--- src/rtl/fp_pkg.sv ---
// Shared floating-point definitions for the divide and multiply blocks.
package fp_pkg;

   localparam int FP_FRAC_WIDTH = 24;
   localparam int FP_EXP_WIDTH  = 8;
   localparam int FP_BIAS       = (1 << (FP_EXP_WIDTH - 1)) - 1;
   localparam int FP_MAX_EXP    = (1 << FP_EXP_WIDTH) - 1;

   typedef enum logic [2:0] {
      IDLE,
      UNPACK,
      DIVIDE,
      ROUND,
      DONE
   } div_state_e;

   function automatic int fp_bias(input int exp_width);
      return (1 << (exp_width - 1)) - 1;
   endfunction

   function automatic int fp_max_exp(input int exp_width);
      return (1 << exp_width) - 1;
   endfunction

   // Canonical quiet NaN: sign 0, exponent all ones, mantissa MSB set.
   // Returned in the low frac_width+exp_width bits of a wide word.
   function automatic logic [63:0] fp_qnan(input int frac_width, input int exp_width);
      logic [63:0] word;
      word = '0;
      for (int i = 0; i < exp_width; i++) begin
         word[frac_width - 1 + i] = 1'b1;
      end
      word[frac_width - 2] = 1'b1;
      return word;
   endfunction

endpackage

--- src/rtl/floating_point_classify.sv ---
// Combinational operand classifier shared by the FP blocks.
module floating_point_classify
   import fp_pkg::*;
#(
   parameter int FRAC_WIDTH = FP_FRAC_WIDTH,
   parameter int EXP_WIDTH  = FP_EXP_WIDTH
) (
   input  logic [FRAC_WIDTH+EXP_WIDTH-1:0] operand_in,
   output logic                            is_zero,
   output logic                            is_subnormal,
   output logic                            is_inf,
   output logic                            is_nan
);

   localparam int W = FRAC_WIDTH + EXP_WIDTH;

   logic [EXP_WIDTH-1:0]  exp_field;
   logic [FRAC_WIDTH-2:0] mant_field;
   logic                  exp_zero;
   logic                  exp_ones;
   logic                  mant_zero;

   assign exp_field  = operand_in[W-2 -: EXP_WIDTH];
   assign mant_field = operand_in[FRAC_WIDTH-2:0];
   assign exp_zero   = (exp_field == '0);
   assign exp_ones   = (exp_field == '1);
   assign mant_zero  = (mant_field == '0);

   assign is_zero      = exp_zero & mant_zero;
   assign is_subnormal = exp_zero & ~mant_zero;
   assign is_inf       = exp_ones & mant_zero;
   assign is_nan       = exp_ones & ~mant_zero;

endmodule

--- src/rtl/floating_point_divide.sv ---
// Multi-cycle IEEE-754 style divider: restoring division, one quotient bit
// per cycle, round to nearest even, subnormals flushed to zero.
module floating_point_divide
   import fp_pkg::*;
#(
   parameter int FRAC_WIDTH = FP_FRAC_WIDTH,
   parameter int EXP_WIDTH  = FP_EXP_WIDTH
) (
   input  logic                            clkIn,
   input  logic                            rstIn,
   input  logic [FRAC_WIDTH+EXP_WIDTH-1:0] dataAIn,
   input  logic [FRAC_WIDTH+EXP_WIDTH-1:0] dataBIn,
   input  logic                            validIn,
   output logic                            readyOut,
   output logic [FRAC_WIDTH+EXP_WIDTH-1:0] dataOut,
   output logic                            validOut,
   input  logic                            readyIn
);

   localparam int W   = FRAC_WIDTH + EXP_WIDTH;
   localparam int M   = FRAC_WIDTH - 1;
   localparam int QW  = FRAC_WIDTH + 2;
   localparam int EW2 = EXP_WIDTH + 2;
   localparam int CW  = $clog2(QW + 1);

   localparam logic signed [EW2-1:0] BIAS_S = EW2'(fp_bias(EXP_WIDTH));
   localparam logic signed [EW2-1:0] MAX_S  = EW2'(fp_max_exp(EXP_WIDTH));
   localparam logic signed [EW2-1:0] ZERO_S = '0;
   localparam logic signed [EW2-1:0] ONE_S  = EW2'(1);
   localparam logic [63:0]           QNAN_WIDE = fp_qnan(FRAC_WIDTH, EXP_WIDTH);
   localparam logic [W-1:0]          QNAN      = QNAN_WIDE[W-1:0];
   localparam logic [CW-1:0]         LAST_ITER = CW'(QW - 1);

   div_state_e              state_q, state_d;
   logic [W-1:0]            op_a_q, op_a_d;
   logic [W-1:0]            op_b_q, op_b_d;
   logic                    sign_q, sign_d;
   logic signed [EW2-1:0]   exp_q, exp_d;
   logic [FRAC_WIDTH:0]     rem_q, rem_d;
   logic [FRAC_WIDTH-1:0]   divisor_q, divisor_d;
   logic [QW-1:0]           quot_q, quot_d;
   logic [CW-1:0]           cnt_q, cnt_d;
   logic                    special_q, special_d;
   logic [W-1:0]            result_q, result_d;

   logic a_zero_raw, a_sub, a_inf, a_nan;
   logic b_zero_raw, b_sub, b_inf, b_nan;

   floating_point_classify #(
      .FRAC_WIDTH (FRAC_WIDTH),
      .EXP_WIDTH  (EXP_WIDTH)
   ) u_classify_a (
      .operand_in   (op_a_q),
      .is_zero      (a_zero_raw),
      .is_subnormal (a_sub),
      .is_inf       (a_inf),
      .is_nan       (a_nan)
   );

   floating_point_classify #(
      .FRAC_WIDTH (FRAC_WIDTH),
      .EXP_WIDTH  (EXP_WIDTH)
   ) u_classify_b (
      .operand_in   (op_b_q),
      .is_zero      (b_zero_raw),
      .is_subnormal (b_sub),
      .is_inf       (b_inf),
      .is_nan       (b_nan)
   );

   logic         res_sign;
   logic         a_zero, b_zero;
   logic         is_special;
   logic [W-1:0] special_res;

   // Pick the special-case result (subnormals already count as zero).
   always_comb begin
      res_sign    = op_a_q[W-1] ^ op_b_q[W-1];
      a_zero      = a_zero_raw | a_sub;
      b_zero      = b_zero_raw | b_sub;
      is_special  = 1'b1;
      special_res = '0;
      if (a_nan | b_nan | (a_zero & b_zero) | (a_inf & b_inf)) begin
         special_res = QNAN;
      end else if (a_inf | b_zero) begin
         special_res = {res_sign, {EXP_WIDTH{1'b1}}, {M{1'b0}}};
      end else if (a_zero | b_inf) begin
         special_res = {res_sign, {(W-1){1'b0}}};
      end else begin
         is_special = 1'b0;
      end
   end

   logic                  q_msb;
   logic signed [EW2-1:0] norm_exp;
   logic signed [EW2-1:0] rnd_exp;
   logic [M-1:0]          mant_raw;
   logic                  round_bit;
   logic                  sticky;
   logic                  round_inc;
   logic [M:0]            mant_sum;
   logic [W-1:0]          round_res;

   // Normalize the quotient, round to nearest even and clamp the exponent.
   always_comb begin
      q_msb     = quot_q[QW-1];
      norm_exp  = q_msb ? exp_q : (exp_q - ONE_S);
      mant_raw  = q_msb ? quot_q[QW-2 -: M] : quot_q[QW-3 -: M];
      round_bit = q_msb ? quot_q[1] : quot_q[0];
      sticky    = q_msb ? (quot_q[0] | (|rem_q)) : (|rem_q);
      round_inc = round_bit & (sticky | mant_raw[0]);
      mant_sum  = {1'b0, mant_raw} + {{M{1'b0}}, round_inc};
      rnd_exp   = norm_exp + $signed({{(EW2-1){1'b0}}, mant_sum[M]});
      if (rnd_exp >= MAX_S) begin
         round_res = {sign_q, {EXP_WIDTH{1'b1}}, {M{1'b0}}};
      end else if (rnd_exp <= ZERO_S) begin
         round_res = {sign_q, {(W-1){1'b0}}};
      end else begin
         round_res = {sign_q, rnd_exp[EXP_WIDTH-1:0], mant_sum[M-1:0]};
      end
   end

   logic                ge;
   logic [FRAC_WIDTH:0] diff;

   // Next-state logic and datapath updates for each FSM state.
   always_comb begin
      state_d   = state_q;
      op_a_d    = op_a_q;
      op_b_d    = op_b_q;
      sign_d    = sign_q;
      exp_d     = exp_q;
      rem_d     = rem_q;
      divisor_d = divisor_q;
      quot_d    = quot_q;
      cnt_d     = cnt_q;
      special_d = special_q;
      result_d  = result_q;
      ge        = (rem_q >= {1'b0, divisor_q});
      diff      = ge ? (rem_q - {1'b0, divisor_q}) : rem_q;
      case (state_q)
         IDLE: begin
            if (validIn) begin
               op_a_d  = dataAIn;
               op_b_d  = dataBIn;
               state_d = UNPACK;
            end
         end
         UNPACK: begin
            sign_d    = res_sign;
            exp_d     = $signed({2'b00, op_a_q[W-2 -: EXP_WIDTH]})
                      - $signed({2'b00, op_b_q[W-2 -: EXP_WIDTH]}) + BIAS_S;
            rem_d     = {2'b01, op_a_q[M-1:0]};
            divisor_d = {1'b1, op_b_q[M-1:0]};
            quot_d    = '0;
            cnt_d     = '0;
            // Specials are held one extra cycle so their latency is fixed.
            if (special_q) begin
               special_d = 1'b0;
               result_d  = special_res;
               state_d   = DONE;
            end else if (is_special) begin
               special_d = 1'b1;
            end else begin
               state_d = DIVIDE;
            end
         end
         DIVIDE: begin
            rem_d  = {diff[FRAC_WIDTH-1:0], 1'b0};
            quot_d = {quot_q[QW-2:0], ge};
            cnt_d  = cnt_q + CW'(1);
            if (cnt_q == LAST_ITER) begin
               cnt_d   = '0;
               state_d = ROUND;
            end
         end
         ROUND: begin
            result_d = round_res;
            state_d  = DONE;
         end
         DONE: begin
            if (readyIn) begin
               state_d = IDLE;
            end
         end
         default: state_d = IDLE;
      endcase
   end

   // State and datapath registers; reset drops any division in progress.
   always_ff @(posedge clkIn or posedge rstIn) begin
      if (rstIn) begin
         state_q   <= IDLE;
         op_a_q    <= '0;
         op_b_q    <= '0;
         sign_q    <= 1'b0;
         exp_q     <= '0;
         rem_q     <= '0;
         divisor_q <= '0;
         quot_q    <= '0;
         cnt_q     <= '0;
         special_q <= 1'b0;
         result_q  <= '0;
      end else begin
         state_q   <= state_d;
         op_a_q    <= op_a_d;
         op_b_q    <= op_b_d;
         sign_q    <= sign_d;
         exp_q     <= exp_d;
         rem_q     <= rem_d;
         divisor_q <= divisor_d;
         quot_q    <= quot_d;
         cnt_q     <= cnt_d;
         special_q <= special_d;
         result_q  <= result_d;
      end
   end

   assign readyOut = (state_q == IDLE);
   assign validOut = (state_q == DONE);
   assign dataOut  = result_q;

endmodule
--- config.mk ---
export PLATFORM = ihp-sg13g2
export DESIGN_NAME = floating_point_divide
export DESIGN_NICKNAME = d
export VERILOG_FILES = /design/src/rtl/fp_pkg.sv /design/src/rtl/floating_point_classify.sv /design/src/rtl/floating_point_divide.sv
export SDC_FILE = /design/constraint.sdc
export NUM_CORES = 1
export LEC_CHECK = 0
export BUFFER_PORTS_ARGS = -buffer_cell sg13g2_buf_4
export CAP_MARGIN = 5
export CELL_PAD_IN_SITES_DETAIL_PLACEMENT = 1
export CELL_PAD_IN_SITES_GLOBAL_PLACEMENT = 1
export CORE_MARGIN = 24
export CORE_UTILIZATION = 45
export DETAILED_ROUTE_END_ITERATION = 8
export GPL_TIMING_DRIVEN = 0
export MAX_ROUTING_LAYER = Metal4
export PLACE_DENSITY = 0.76
export SYNTH_ARGS = -nofsm -noshare
export SYNTH_HDL_FRONTEND = slang
export SYNTH_SLANG_ARGS = --single-unit
--- constraint.sdc ---
create_clock -name clkIn -period 4.35 [get_ports clkIn]
set_input_delay 0.2175 -clock clkIn [delete_from_list [all_inputs] [get_ports clkIn]]
set_output_delay 0.2175 -clock clkIn [all_outputs]
set_load 0.05 [all_outputs]
### Word-level counts from Yosys, hierarchy flattened

Cells that the tools add are included.

| storage, ports and cells | value |
|---|---|
| register bits after elaboration | 191 |
| latch bits | 0 |
| memory bits (writable) | 0 |
| memory bits (read-only) | 0 |
| input port bits | 68 |
| word-level logic and storage cells | 94 |
| memories | 0 |

| operators by class | value |
|---|---|
| $add $sub $neg | 7 |
| $mul | 0 |
| div/mod/pow operators | 0 |
| magnitude comparators | 3 |
| equal/unequal tests | 12 |
| shift operators | 0 |
| muxes and demuxes | 27 |
| bitwise gates (word level) | 23 |
| reductions and logical operators | 11 |

Operator list:

| kind | count |
|---|---|
| two-way mux 32 bit | 4 |
| one-hot mux 32 bit (2 select lines) | 1 |
| two-way mux 31 bit | 2 |
| one-hot mux 26 bit (2 select lines) | 1 |
| one-hot mux 25 bit (2 select lines) | 1 |
| zero test 23 bit | 2 |
| >= comparator 25 x 24 -> 1 bit | 1 |
| OR reduction 25 bit | 1 |
| adder 23 x 1 -> 24 bit | 1 |
| two-way mux 24 bit | 1 |
| subtractor 24 bit | 1 |
| two-way mux 23 bit | 1 |
| equality test 8 bit (second input constant) | 2 |
| zero test 8 bit | 2 |
| two-way mux 3 bit | 5 |
| one-hot mux 3 bit (5 select lines) | 1 |
| AND 1 bit | 11 |
| adder 10 x 2 -> 10 bit | 1 |
| adder 9 x 8 -> 10 bit (second input constant) | 1 |
| >= comparator 10 x 9 -> 1 bit (second input constant) | 1 |
| <= comparator 10 x 1 -> 1 bit (second input constant) | 1 |
| two-way mux 10 bit | 1 |
| one-hot mux 5 bit (2 select lines) | 1 |
| subtractor 10 x 2 -> 10 bit (second input constant) | 1 |
| 18 further kinds | 38 |

### Depth between registers and ports, before layout

Gate-level depths: netlist of run 1.

| depth | value |
|---|---|
| depth after elaboration | 11 |
| depth in mapped cells | 20 |

### By module

Synthesis of run 1 repeated with hierarchy kept, for this count alone.

| unflattened totals | value |
|---|---|
| cells, all modules | 1281 |
| area total of the unflattened synthesis | 20846.1 µm² |

By module, submodules not included:

| module | instances | cells an instance | area each (µm²) | seq. area each (µm²) |
|---|---|---|---|---|
| floating_point_divide | 1 | 1241 | 20377.9 | 9356.9 |
| floating_point_classify | 2 | 20 | 234.1 | 0.0 |

### Worst setup path after synthesis of run 1

Ideal clock, no wire load.

| timing | value |
|---|---|
| kind | flip-flop to flip-flop |
| start point | register quot_q[2] |
| end point | register result_q[22] (netlist: dataOut[22]) |
| setup time | 127 ps |
| arrival time | 2423 ps |
| required time | 4223 ps |
| path slack | 1800 ps |
| cell stages (with the launch flop) | 20 |
| path buffers | 6 |
| cells stage by stage | dfrbpq_1 > buf_8 > and4_1 > buf_8 > and3_2 > buf_8 > nand4_1 > nor3_2 > and2_1 > buf_8 > and2_1 > buf_8 > nand3_1 > a21oi_2 > xnor2_1 > o21ai_1 > or4_1 > buf_4 > or4_1 > a22oi_1 |

| on the way | value |
|---|---|
| longest elaborated chain between the ends | 9 |
| elaborated cells between the ends (all ways) | 10 |

Ends and longest elaborated chain:

| item | line | source |
|---|---|---|
| start: declaration | floating_point_divide.sv:41 | `logic [QW-1:0] quot_q, quot_d;` |
| start signal: assignment | floating_point_divide.sv:212 | `quot_q <= quot_d;` |
| two-way mux 23 bit * | floating_point_divide.sv:108 | `mant_raw = q_msb ? quot_q[QW-2 -: M] : quot_q[QW-3 -: M];` |
| bitwise OR 1 bit | floating_point_divide.sv:111 | `round_inc = round_bit & (sticky \| mant_raw[0]);` |
| AND 1 bit | floating_point_divide.sv:111 |  |
| adder 23 x 1 -> 24 bit * | floating_point_divide.sv:112 | `mant_sum = {1'b0, mant_raw} + {{M{1'b0}}, round_inc};` |
| adder 10 x 2 -> 10 bit | floating_point_divide.sv:113 | `rnd_exp = norm_exp + $signed({{(EW2-1){1'b0}}, mant_sum[M]});` |
| <= comparator 10 x 1 -> 1 bit | floating_point_divide.sv:116 | `end else if (rnd_exp <= ZERO_S) begin` |
| two-way mux 31 bit | floating_point_divide.sv:116 |  |
| two-way mux 31 bit * | floating_point_divide.sv:114 | `if (rnd_exp >= MAX_S) begin` |
| one-hot mux 32 bit (2 select lines) * | floating_point_divide.sv:141 | `case (state_q)` |
| end signal: assignment | floating_point_divide.sv:215 | `result_q <= result_d;` |
| end: declaration | floating_point_divide.sv:44 | `logic [W-1:0] result_q, result_d;` |

Every way passes the cells marked *; elsewhere a longest branch is shown, timed or not.
A chain may end at the register's enable or synchronous reset.

### Worst setup path after layout of run 1

| timing | value |
|---|---|
| start point | register rem_q[1] |
| end point | register rem_q[4] |

| on the way | value |
|---|---|
| longest elaborated chain between the ends | 3 |
| elaborated cells between the ends (all ways) | 4 |

Ends and longest elaborated chain:

| item | line | source |
|---|---|---|
| start: declaration | floating_point_divide.sv:39 | `logic [FRAC_WIDTH:0] rem_q, rem_d;` |
| start signal: assignment | floating_point_divide.sv:210 | `rem_q <= rem_d;` |
| subtractor 24 bit / >= comparator 25 x 24 -> 1 bit (equally long branches) | floating_point_divide.sv:140, floating_point_divide.sv:139 |  |
| two-way mux 24 bit * | floating_point_divide.sv:140 | `diff = ge ? (rem_q - {1'b0, divisor_q}) : rem_q;` |
| one-hot mux 25 bit (2 select lines) * | floating_point_divide.sv:141 |  |

Marks and branches as above.

==> results of run 1 <==
[state kept, by name, indices dropped and copies added (netlist names)]
signal	cells
special_q	1
state_q	3
cnt_q	5
quot_q	26
exp_q	10
sign_q	1
rem_q	25
op_a_q	32
divisor_q	24
op_b_q	32
dataOut	32
[repair_timing]
action	in CTS	in global routing
gates resized for setup	0	0
hold endpoints to repair	1	19
hold buffers	1	19
[how the worst max path moves through the flow]
stage                   to  startpoint  slack [ps]
6_report          rem_q[4]    rem_q[1]         630
5_1_grt           rem_q[5]    rem_q[1]         380
4_1_cts           rem_q[4]    rem_q[1]         690
3_5_place_dp      rem_q[4]    rem_q[1]         780
3_3_place_gp   dataOut[14]       rstIn        -680
2_1_floorplan     cnt_q[0]       rstIn         680
[through the flow]
| step | util [%] | std cells | TNS (ps) | hold WS (ps) |
|---|---|---|---|---|
| final | 55.10 | 1530 | 0 | 34.35 |
| after global routing | 55.10 | 1530 | 0 | 0.3042 |
| after CTS | 54.38 | 1510 | 0 | 1.194 |
| after detailed placement | 50.93 | 1459 | 0 | 278.8 |
| after global placement | 49.50 | 1372 | -112830 | 274.9 |
| after floorplan | - | 1271 | 0 | 263.7 |
[cell usage after synthesis (35+ instances only)]
cell type,instances,area share [%]
xor2_1,49,3.5
nand2_1,105,3.7
mux2_1,88,7.8
buf_1,97,3.4
inv_1,76,2.0
nor2b_1,35,1.6
nand2b_1,36,1.6
a22oi_1,38,2.0
a21oi_1,63,2.8
o21ai_1,106,4.7
nor2_1,79,2.8
dfrbpq_1,191,46
xnor2_1,48,3.4
[critical path, cell delays in order (launching register included)]
cell and delay, ps:
dfrbpq_1 240, nand2b_1 120, a221oi_1 310, o21ai_1 150
buf_1 160, a21o_1 140, a21o_1 130, a21oi_2 100
a21o_1 180, nor3_1 90, nor4_2 190, a221oi_1 170
buf_4 120, buf_1 160, o21ai_1 170, buf_4 140
buf_1 230, buf_4 180, buf_1 180, nand4_1 190
xor2_1 140, a21oi_1 100
[routing by layer]
metal / wire (um) / vias up
Metal1: - / 5054
Metal3: 21420 / 124
Metal4: 645 / 0
Metal5: 0 / -
Metal2: 26090 / 4559
[where the power goes]
| group | switching, mW | internal (mW) |
|---|---|---|
| logic | 2.03 | 1.54 |
| clock network | 0.564 | 1.09 |
| registers | 0.338 | 3.34 |
[cell families (layout without fill, tap and decap cells)]
kind of cell | after synthesis | in the layout
AO/OA/AOI/OAI | 256 | 256
XOR/XNOR | 97 | 97
buffers and inverters | 197 | 456
flip-flops | 191 | 191
multiplexers | 88 | 88
AND/OR/NAND/NOR | 442 | 442
[cell type report]
cell class / count / area share, %
multi-input cells: 883 / 39.39
clock inverters: 1 / 0.02235
clock buffers: 49 / 6.175
flip-flops and latches: 191 / 38.41
plain buffers: 121 / 4.320
repair buffers: 209 / 9.981
inverters: 76 / 1.698
==> run summary, run 1 <==
Status -> finished, violations left
Violations in the final reports -> max-fanout violations
Number of nets with antenna violations after detailed routing -> 0
Routed len/inst -> 31.47 um
Number of hold violations in the final report -> 0
Final clock skew -> 5.513 ps
TritonCTS clock tree -> built
Metal4 Usage GRT -> 0%
Die Span X -> 261.0 um
Max-fanout violation count -> 1
Leading cell types in the layout, fill and taps excluded -> dfrbpq_1 (191), buf_1 (185), buf_4 (109)
Metal3 demand-to-capacity share in global routing -> 14.86%
# Taps -> 0
R2r setup slk -> 630 ps
Iteration-0 DRC Markers -> 408
Total GRT Usage -> 12.88%
Max Freq -> 0.2688 GHz
Total inserted antenna cells -> 0
Combinational family with the most area after synthesis -> simple AND/OR/NAND/NOR gates
Critical path type -> flop to flop
Die span in y -> 261.0 um
Reg-to-reg startpoint -> rem_q[1]
Leakage power total -> 1264 nW
Deepest clock path buffer count -> 3
Req. time, crit path -> 4590 ps
Max-Slew Margin vs Limit -> 85.16%
Total gr overflow -> 0
Last weighted congestion value of the routability-driven placer -> 0.6230
Area share of xor/xnor cells in the synthesized design -> 6.896%
HPWL reported at the end of detailed placement -> 37650 um
Startpoint Class -> flop
Setup repair after global routing missed its margin -> no
Synth unique cells -> 34
Dominant synthesized flop cell -> dfrbpq_1
Final instance area -> 24360 um^2
Post-Syn Nets -> 1339
Clock Root Buffer -> buf_8
Final Power -> 8.902 mW
Clock latency on the worst-skew pair -> 370 ps
Number of buffers created by CTS -> 49
Cell area reported after detailed placement -> 22510 um^2
Final net count -> 1599
Layout overhead on the synthesized area -> 19.30%
Clock slew at reported path FFs -> 30 ps
Worst reg2reg path depth -> 21
Area of the multi-input gates -> 9595 um^2
Mapped cell area -> 20420 um^2
Number of pins with negative max-slew slack in the final report -> 0
Area of the die -> 68120 um^2
Setup-violating endpoint count in the final report -> 0
Setup slack after layout -> 630.2 ps
DR vias -> 9737
Number of cell rows -> 55
TritonRoute pass-1 iters -> 5
Port bufs -> 101
Max-cap violations -> 0
First-pass GRT wire length -> 74620 um
Pin count of the biggest net entering global routing -> 17
Busiest layer in global routing -> Metal2
Standard cell core area -> 44210 um^2
Gate count of the mapped netlist -> 1271
Most common cell after layout, fill and taps aside -> dfrbpq_1
Num Clock Sinks -> 191
Antenna violations before repair -> 0
Cell area power density -> 365.5 nW/um^2
Hold Crit Class -> input port to flop
CTS HTree Levels -> 5
Complex-gate fraction of the synthesized area -> 12.87%
Arrival time at the worst endpoint -> 3960 ps
Worst-Margin Slew -> 372.0 ps
Launch instance of the worst min-delay path -> dataBIn[24]
Sequential area share after synthesis -> 45.83%
Number of placed I/O pins -> 102
Number of design rule violations left after detail routing -> 0
Fraction of the cycle the final worst path needs -> 85.51%
Yosys warning count -> 1
Critical R2R Capture -> rem_q[4]
Syn avg cell area -> 16.06 um^2
Crit Path Max Fanout -> 8
Postcts setup bufs -> 0
Simple-Gate Fraction of Synth Area -> 19.40%
Fraction of synthesized area in multiplexers -> 7.821%
Endpoint type of the worst setup path -> flop
Filler Cell Count -> 2889
Routed WL -> 48150 um
Initial Util -> 46.19%
Share of layout cells above drive strength 1 -> 11.96%
Via-to-Cell Ratio -> 6.364
Placement Setup Slack -> 780.4 ps
Worst hold path depth -> 2
Total of flip-flops plus latches after synthesis -> 191
Minimum clock period after layout -> 3720 ps
Destination of the worst hold path -> op_b_q[24]
Storage element area -> 9357 um^2
Metal2 global-route usage -> 23.24%
Via count of the first global-routing pass -> 10523
Worst vdd ir -> 7615 uV
Note: power is estimated with default switching activity, not from simulation.
==> inputs of run 2 (changes only) <==
--- a/config.mk
+++ b/config.mk
@@ -5,7 +5,7 @@
 export SDC_FILE = /design/constraint.sdc
 export NUM_CORES = 1
 export LEC_CHECK = 0
-export BUFFER_PORTS_ARGS = -buffer_cell sg13g2_buf_4
+export BUFFER_PORTS_ARGS = -buffer_cell sg13g2_buf_2
 export CAP_MARGIN = 5
 export CELL_PAD_IN_SITES_DETAIL_PLACEMENT = 1
 export CELL_PAD_IN_SITES_GLOBAL_PLACEMENT = 1
==> run 2 against run 1 <==
Effect of this change: the flow still finishes with violations (max-fanout violations); maximum frequency up 1.1%; register-to-register slack better by 40 ps; die area unchanged; sequential share of layout area up 0.37 points; clock skew up 14 ps; critical endpoint is now rem_q[7]; highest routed layer unchanged.
==> run summary, run 2 (synthesized netlist as in run 1, its figures left out) <==
Final clock skew -> 19.05 ps (was 5.513 ps)
Worst hold path depth -> 2 (unchanged)
Standard cell with the maximum stage delay on the critical path -> a221oi_1 (unchanged)
Num Clock Sinks -> 191 (unchanged)
Clock Root Buffer -> buf_8 (unchanged)
Worst reg2reg path depth -> 20 (was 21)
Layout overhead on the synthesized area -> 18.16% (was 19.30%)
Number of cell rows -> 55 (unchanged)
Max-cap violations -> 0 (unchanged)
Die Span X -> 261.0 um (unchanged)
Worst vdd ir -> 4594 uV (was 7615 uV)
Leading cell types in the layout, fill and taps excluded -> dfrbpq_1 (191), buf_1 (186), buf_2 (111) (was dfrbpq_1 (191), buf_1 (185), buf_4 (109))
Setup repair after global routing missed its margin -> no (unchanged)
Pin count of the biggest net entering global routing -> 17 (unchanged)
Clock latency on the worst-skew pair -> 390 ps (was 370 ps)
Fraction of the cycle the final worst path needs -> 84.58% (was 85.51%)
Arrival time at the worst endpoint -> 3920 ps (was 3960 ps)
Routed len/inst -> 31.58 um (was 31.47 um)
Area of the die -> 68120 um^2 (unchanged)
Number of hold violations in the final report -> 0 (unchanged)
Count of cells resized by post-cts repair -> 0 (unchanged)
DR vias -> 9994 (was 9737)
Filler Cell Count -> 2905 (was 2889)
Share of layout cells above drive strength 1 -> 11.81% (was 11.96%)
Destination of the worst hold path -> op_b_q[14] (was op_b_q[24])
Total inserted antenna cells -> 0 (unchanged)
Standard cell core area -> 44210 um^2 (unchanged)
R2r setup slk -> 670 ps (was 630 ps)
Postcts setup bufs -> 0 (unchanged)
Storage element area -> 9357 um^2 (unchanged)
Die span in y -> 261.0 um (unchanged)
Deepest clock path buffer count -> 3 (unchanged)
Via count of the first global-routing pass -> 10544 (was 10523)
Max-fanout violation count -> 1 (unchanged)
Placed Cells incl. Taps -> 1460 (was 1459)
TritonCTS clock tree -> built (unchanged)
Worst-Margin Slew -> 380.2 ps (was 372.0 ps)
Launch instance of the worst min-delay path -> dataBIn[14] (was dataBIn[24])
Number of placed I/O pins -> 102 (unchanged)
CTS HTree Levels -> 5 (unchanged)
Routed WL -> 48950 um (was 48150 um)
Final instance area -> 24130 um^2 (was 24360 um^2)
Total GRT Usage -> 12.94% (was 12.88%)
Endpoint type of the worst setup path -> flop (unchanged)
Critical path type -> flop to flop (unchanged)
Crit Path Max Fanout -> 8 (unchanged)
Number of pins with negative max-slew slack in the final report -> 0 (unchanged)
Max Freq -> 0.2718 GHz (was 0.2688 GHz)
Slowest stage delay, CP -> 340 ps (was 310 ps)
Post-Layout Cell Count -> 1550 (was 1530)
Via-to-Cell Ratio -> 6.448 (was 6.364)
Placement Setup Slack -> 801.2 ps (was 780.4 ps)
Initial Util -> 46.19% (unchanged)
Number of buffers created by CTS -> 49 (unchanged)
# Taps -> 0 (unchanged)
Cell area power density -> 368.9 nW/um^2 (was 365.5 nW/um^2)
Req. time, crit path -> 4590 ps (about the same)
CTS Hold Buffers Added -> 31 (was 1)
Total gr overflow -> 0 (unchanged)
Worst hold slack -> 38.05 ps (was 34.35 ps)
Final net count -> 1619 (was 1599)
First-pass GRT wire length -> 75190 um (was 74620 um)
Iteration-0 DRC Markers -> 504 (was 408)
Minimum clock period after layout -> 3679 ps (was 3720 ps)
Most common cell after layout, fill and taps aside -> dfrbpq_1 (unchanged)
Utilization of the core after routing -> 54.57% (was 55.10%)
Startpoint Class -> flop (unchanged)
Number of design rule violations left after detail routing -> 0 (unchanged)
CP cell instances -> nor2b_2 > a221oi_1 > o21ai_1 > a21oi_1 > o21ai_1 > a21oi_2 > a21o_1 > nor3_1 > nor4_2 > a221oi_1 > buf_4 > buf_1 > o21ai_1 > buf_4 > buf_1 > buf_4 > buf_1 > nand4_1 > xor2_1 > a21oi_1 (was nand2b_1 > a221oi_1 > o21ai_1 > buf_1 > a21o_1 > a21o_1 > a21oi_2 > a21o_1 > nor3_1 > nor4_2 > a221oi_1 > buf_4 > buf_1 > o21ai_1 > buf_4 > buf_1 > buf_4 > buf_1 > nand4_1 > xor2_1 > a21oi_1)
Number of nets with antenna violations after detailed routing -> 0 (unchanged)
Final Power -> 8.900 mW (was 8.902 mW)
Setup-violating endpoint count in the final report -> 0 (unchanged)
Reg-to-reg startpoint -> divisor_q[0] (was rem_q[1])
Hold Crit Class -> input port to flop (unchanged)
Status -> finished, violations left (unchanged)
Max-Slew Margin vs Limit -> 84.84% (was 85.16%)
Port bufs -> 101 (unchanged)
Leakage power total -> 1270 nW (was 1264 nW)
Critical R2R Capture -> rem_q[7] (was rem_q[4])
TritonRoute pass-1 iters -> 4 (was 5)
Setup slack after layout -> 670.9 ps (was 630.2 ps)
Antenna violations before repair -> 0 (unchanged)
Cell area reported after detailed placement -> 21970 um^2 (was 22510 um^2)
HPWL reported at the end of detailed placement -> 37750 um (was 37650 um)
Last weighted congestion value of the routability-driven placer -> 0.6245 (was 0.6230)
Clock slew at reported path FFs -> 30 ps (about the same)
Setup TNS -> 0 ps (unchanged)
Area of the multi-input gates -> 9595 um^2 (unchanged)
Violations in the final reports -> max-fanout violations (unchanged)
## run 2: how the worst max path moves through the flow
stage	start	endpoint	slack [ps]	cells past startpoint
after global routing	divisor_q[0]	rem_q[7]	490	20
after global placement	rstIn	dataOut[13]	-670	2
after floorplan	rstIn	cnt_q[0]	680	1
after detailed placement	divisor_q[0]	rem_q[7]	800	20
after CTS	divisor_q[0]	rem_q[7]	730	20
final	divisor_q[0]	rem_q[7]	670	20
## run 2: where the power goes
part           total [mW]  internal, mW  switching (mW)
Sequential           3.68          3.34           0.342
Combinational        3.56          1.51            2.04
Clock                1.67          1.09           0.571
## run 2: area by class of cell
class,count,share of cell area [%]
plain buffers,121,4.362
multi-input cells,883,39.77
inverters,76,1.715
flip-flops and latches,191,38.78
repair buffers,229,9.115
clock inverters,1,0.02256
clock buffers,49,6.234
## run 2: worst max-delay path, delay by kind of cell, from the launching register on
kind	cells	cell delay (ps)
AOI/OAI and AO/OA	9	1560
xor gates and xnor gates	1	140
buffers and inverters	6	970
DFF	1	220
and+or+nand+nor	4	630
## run 2: layer usage
| layer | wire [um] | track usage, % | vias up |
|---|---|---|---|
| Metal4 | 1054 | 0.04411 | 0 |
| Metal2 | 26600 | 23.68 | 4718 |
| Metal3 | 21300 | 14.65 | 179 |
| Metal5 | 0 | - | - |
| Metal1 | - | - | 5097 |
==> inputs of run 3 (changes only) <==
--- a/config.mk
+++ b/config.mk
@@ -5,6 +5,7 @@
 export SDC_FILE = /design/constraint.sdc
 export NUM_CORES = 1
 export LEC_CHECK = 0
+export ABC_AREA = 1
 export BUFFER_PORTS_ARGS = -buffer_cell sg13g2_buf_2
 export CAP_MARGIN = 5
 export CELL_PAD_IN_SITES_DETAIL_PLACEMENT = 1
@@ -14,7 +15,7 @@
 export DETAILED_ROUTE_END_ITERATION = 8
 export GPL_TIMING_DRIVEN = 0
 export MAX_ROUTING_LAYER = Metal4
-export PLACE_DENSITY = 0.76
+export PLACE_DENSITY = 0.78
 export SYNTH_ARGS = -nofsm -noshare
 export SYNTH_HDL_FRONTEND = slang
 export SYNTH_SLANG_ARGS = --single-unit
==> constraint.sdc (replaced) <==
create_clock -name clkIn -period 3.8 [get_ports clkIn]
set_input_delay 0.19 -clock clkIn [delete_from_list [all_inputs] [get_ports clkIn]]
set_output_delay 0.19 -clock clkIn [all_outputs]
set_load 0.05 [all_outputs]
==> run 3 against run 2 <==
Effect of this change: the run still ends with max-fanout violations unresolved; sequential share of layout area down 0.16 points; die area down 3.8%; wire length up 4.4%; critical endpoint is now dataOut[21]; synthesized cell count increased by 9.2%; clock skew decreased by 11 ps; count of clock-buffer cells in the layout unchanged; combinational power rose by 5%; core utilization increased by 2.5 points; worst hold slack worse by 8.6 ps; setup slack got worse by 540 ps; largest power group unchanged; register-to-register slack got worse by 540 ps; clock power grew 13%.
==> run summary, run 3 <==
Total gr overflow -> 0 (unchanged)
Filler Cell Count -> 2932 (was 2905)
Startpoint Class -> flop (unchanged)
Dominant synthesized flop cell -> dfrbpq_1 (unchanged)
Total of flip-flops plus latches after synthesis -> 191 (unchanged)
Number of hold violations in the final report -> 0 (unchanged)
Reg-to-reg startpoint -> quot_q[25] (was divisor_q[0])
Most common cell after layout, fill and taps aside -> inv_1 (was dfrbpq_1)
Die span in y -> 256.0 um (was 261.0 um)
Setup slack after layout -> 129.1 ps (was 670.9 ps)
Arrival time at the worst endpoint -> 3910 ps (was 3920 ps)
Number of design rule violations left after detail routing -> 0 (unchanged)
Sequential area share after synthesis -> 48.05% (was 45.83%)
Number of placed I/O pins -> 102 (unchanged)
Library cell with the highest instance count after synthesis -> nand2_1 (was dfrbpq_1)
Library cell occupying the most area in the post-synthesis netlist -> dfrbpq_1 (unchanged)
Post-Syn Nets -> 1456 (was 1339)
Iteration-0 DRC Markers -> 502 (was 504)
Gate count of the mapped netlist -> 1388 (was 1271)
HPWL reported at the end of detailed placement -> 36590 um (was 37750 um)
Area of the multi-input gates -> 8430 um^2 (was 9595 um^2)
Clock Root Buffer -> buf_8 (unchanged)
Number of pins with negative max-slew slack in the final report -> 0 (unchanged)
Share of the synthesized area in the top cell type -> 48.05% (was 45.83%)
Worst-Margin Slew -> 552.8 ps (was 380.2 ps)
Worst vdd ir -> 9060 uV (was 4594 uV)
Layout overhead on the synthesized area -> 24.44% (was 18.16%)
Final Power -> 9.761 mW (was 8.900 mW)
Leading cell types in the layout, fill and taps excluded -> inv_1 (212), nand2_1 (210), buf_1 (190), dfrbpq_1 (190), nor2_1 (172) (was dfrbpq_1 (191), buf_1 (186), buf_2 (111))
Total inserted antenna cells -> 0 (unchanged)
Storage element area -> 9359 um^2 (was 9357 um^2)
Worst hold path depth -> 2 (unchanged)
CTS HTree Levels -> 5 (unchanged)
Yosys warning count -> 1 (unchanged)
Critical path type -> flop to flop (unchanged)
Area of the die -> 65550 um^2 (was 68120 um^2)
Number of buffers created by CTS -> 49 (unchanged)
Worst reg2reg path depth -> 35 (was 20)
Max-fanout violation count -> 1 (unchanged)
Leakage power total -> 1115 nW (was 1270 nW)
Crit Path Max Fanout -> 8 (unchanged)
Pin count of the biggest net entering global routing -> 17 (unchanged)
Via count of the first global-routing pass -> 11281 (was 10544)
Standard cell with the maximum stage delay on the critical path -> dfrbpq_2 (was a221oi_1)
Routed WL -> 51120 um (was 48950 um)
TritonRoute pass-1 iters -> 4 (unchanged)
Synth unique cells -> 31 (was 34)
Port bufs -> 101 (unchanged)
Deepest clock path buffer count -> 3 (unchanged)
Max-Slew Margin vs Limit -> 77.96% (was 84.84%)
Status -> finished, violations left (unchanged)
Launch instance of the worst min-delay path -> dataAIn[3] (was dataBIn[14])
Violations in the final reports -> max-fanout violations (unchanged)
Utilization of the core after routing -> 57.12% (was 54.57%)
Final clock skew -> 7.569 ps (was 19.05 ps)
Syn avg cell area -> 14.03 um^2 (was 16.06 um^2)
Via-to-Cell Ratio -> 6.083 (was 6.448)
Endpoint type of the worst setup path -> flop (unchanged)
Slowest stage delay, CP -> 200 ps (was 340 ps)
DR vias -> 10658 (was 9994)
Number of nets with antenna violations after detailed routing -> 0 (unchanged)
Critical R2R Capture -> dataOut[21] (was rem_q[7])
Placed Cells incl. Taps -> 1573 (was 1460)
Destination of the worst hold path -> op_a_q[3] (was op_b_q[14])
Fraction of the cycle the final worst path needs -> 96.60% (was 84.58%)
Standard cell core area -> 42420 um^2 (was 44210 um^2)
Share of layout cells above drive strength 1 -> 11.59% (was 11.81%)
Minimum clock period after layout -> 3671 ps (was 3679 ps)
Number of cell rows -> 54 (was 55)
Post-Layout Cell Count -> 1752 (was 1550)
Num Clock Sinks -> 191 (unchanged)
Max-cap violations -> 0 (unchanged)
Antenna violations before repair -> 0 (unchanged)
Setup-violating endpoint count in the final report -> 0 (unchanged)
Hold Crit Class -> input port to flop (unchanged)
Cell area power density -> 402.8 nW/um^2 (was 368.9 nW/um^2)
Clock latency on the worst-skew pair -> 380 ps (was 390 ps)
Die Span X -> 256.0 um (was 261.0 um)
Clock slew at reported path FFs -> 30 ps (about the same)
Mapped cell area -> 19470 um^2 (was 20420 um^2)
Most used standard cells in the synthesized netlist -> nand2_1 (213), inv_1 (211), dfrbpq_1 (191) (was dfrbpq_1 (191), o21ai_1 (106), nand2_1 (105))
R2r setup slk -> 130 ps (was 670 ps)
Setup repair after global routing missed its margin -> yes (was no)
Initial Util -> 45.90% (was 46.19%)
Placement Setup Slack -> -676.5 ps (was 801.2 ps)
Last weighted congestion value of the routability-driven placer -> 0.6264 (was 0.6245)
# Taps -> 0 (unchanged)
Cell types occupying the most area after synthesis -> dfrbpq_1 (48%), nand2_1 (7.9%), nor2_1 (6.5%) (was dfrbpq_1 (46%), mux2_1 (7.8%), o21ai_1 (4.7%))
Max Freq -> 0.2724 GHz (was 0.2718 GHz)
TritonCTS clock tree -> built (unchanged)
Total GRT Usage -> 14.35% (was 12.94%)
First-pass GRT wire length -> 79520 um (was 75190 um)
Req. time, crit path -> 4040 ps (was 4590 ps)
Routed len/inst -> 29.18 um (was 31.58 um)
Final net count -> 1821 (was 1619)
-- run 3: cell count changes after synthesis, sizes merged, moves of 28 or more --
cell / change
a221oi: -29
a21oi: +73
and2: -28
nand2: +124
a22oi: -30
mux2: -70
o21ai: +30
nor2: +100
xor2: -39
buf: -63
inv: +137
-- run 3: layer usage --
layer,routed length [um],GRT usage (%),vias up
Metal5,0,-,-
Metal4,1827,0.2122,0
Metal3,22080,15.97,272
Metal2,27220,26.42,5032
Metal1,-,-,5354
-- run 3: worst max-delay path, delay by kind of cell, from the launching register on --
family / cells / cell delay, ps
flip-flops: 1 / 200
buffers and inverters: 10 / 990
AO/OA/AOI/OAI: 2 / 160
AND/OR/NAND/NOR: 23 / 2180
-- run 3: worst max path at each step --
stage                           from          end  slack (ps)  cells past startpoint
after floorplan                rstIn     cnt_q[0]         160                      1
after global placement         rstIn  dataOut[15]       -1150                      2
after detailed placement  quot_q[25]   dataOut[0]        -680                     31
after CTS                 quot_q[25]   dataOut[0]           8                     32
after global routing      quot_q[25]  dataOut[12]        -160                     35
final                     quot_q[25]  dataOut[21]         130                     35
-- run 3: stage by stage --
step	setup TNS, ps	hold WS, ps	cell area (um^2)
after floorplan	0	265.0	19470
after global placement	-203730	274.4	20390
after detailed placement	-13370	277.4	21000
after CTS	0	3.590	23920
after global routing	-3267	8.004	24230
final	0	29.48	24230
-- run 3: area by class of cell --
cell class	instances	share of cell area (%)
clock buffer	49	6.207
buffer	58	2.314
sequential	191	38.62
inverter	213	4.912
clock inverter	1	0.02246
timing repair buffer	314	13.14
multi-input combinational	926	34.79
-- run 3: power breakdown --
| group | switching, mW | total (mW) | internal, mW |
|---|---|---|---|
| registers | 0.366 | 4.13 | 3.76 |
| logic | 2.38 | 3.74 | 1.36 |
| clock network | 0.641 | 1.89 | 1.25 |
-- run 3: logic make-up (layout without fill, tap and decap cells) --
group                  count (synthesis)  count (layout)  share of synthesized area, %
AND/OR/NAND/NOR                      559             559                         23.36
flip-flops                           191             191                         48.05
buffers and inverters                271             635                         8.758
multiplexers                          18              18                         1.677
AO/OA/AOI/OAI                        286             286                         13.46
XOR/XNOR                              63              63                         4.696
-- run 3: repair_timing --
action,in CTS,in global routing
pin swaps,10,20
hold buffers,57,5
setup endpoints to repair,31,31
resized for setup,8,23
setup buffers,66,28
gates cloned,0,0
endpoints found under the hold margin,57,5
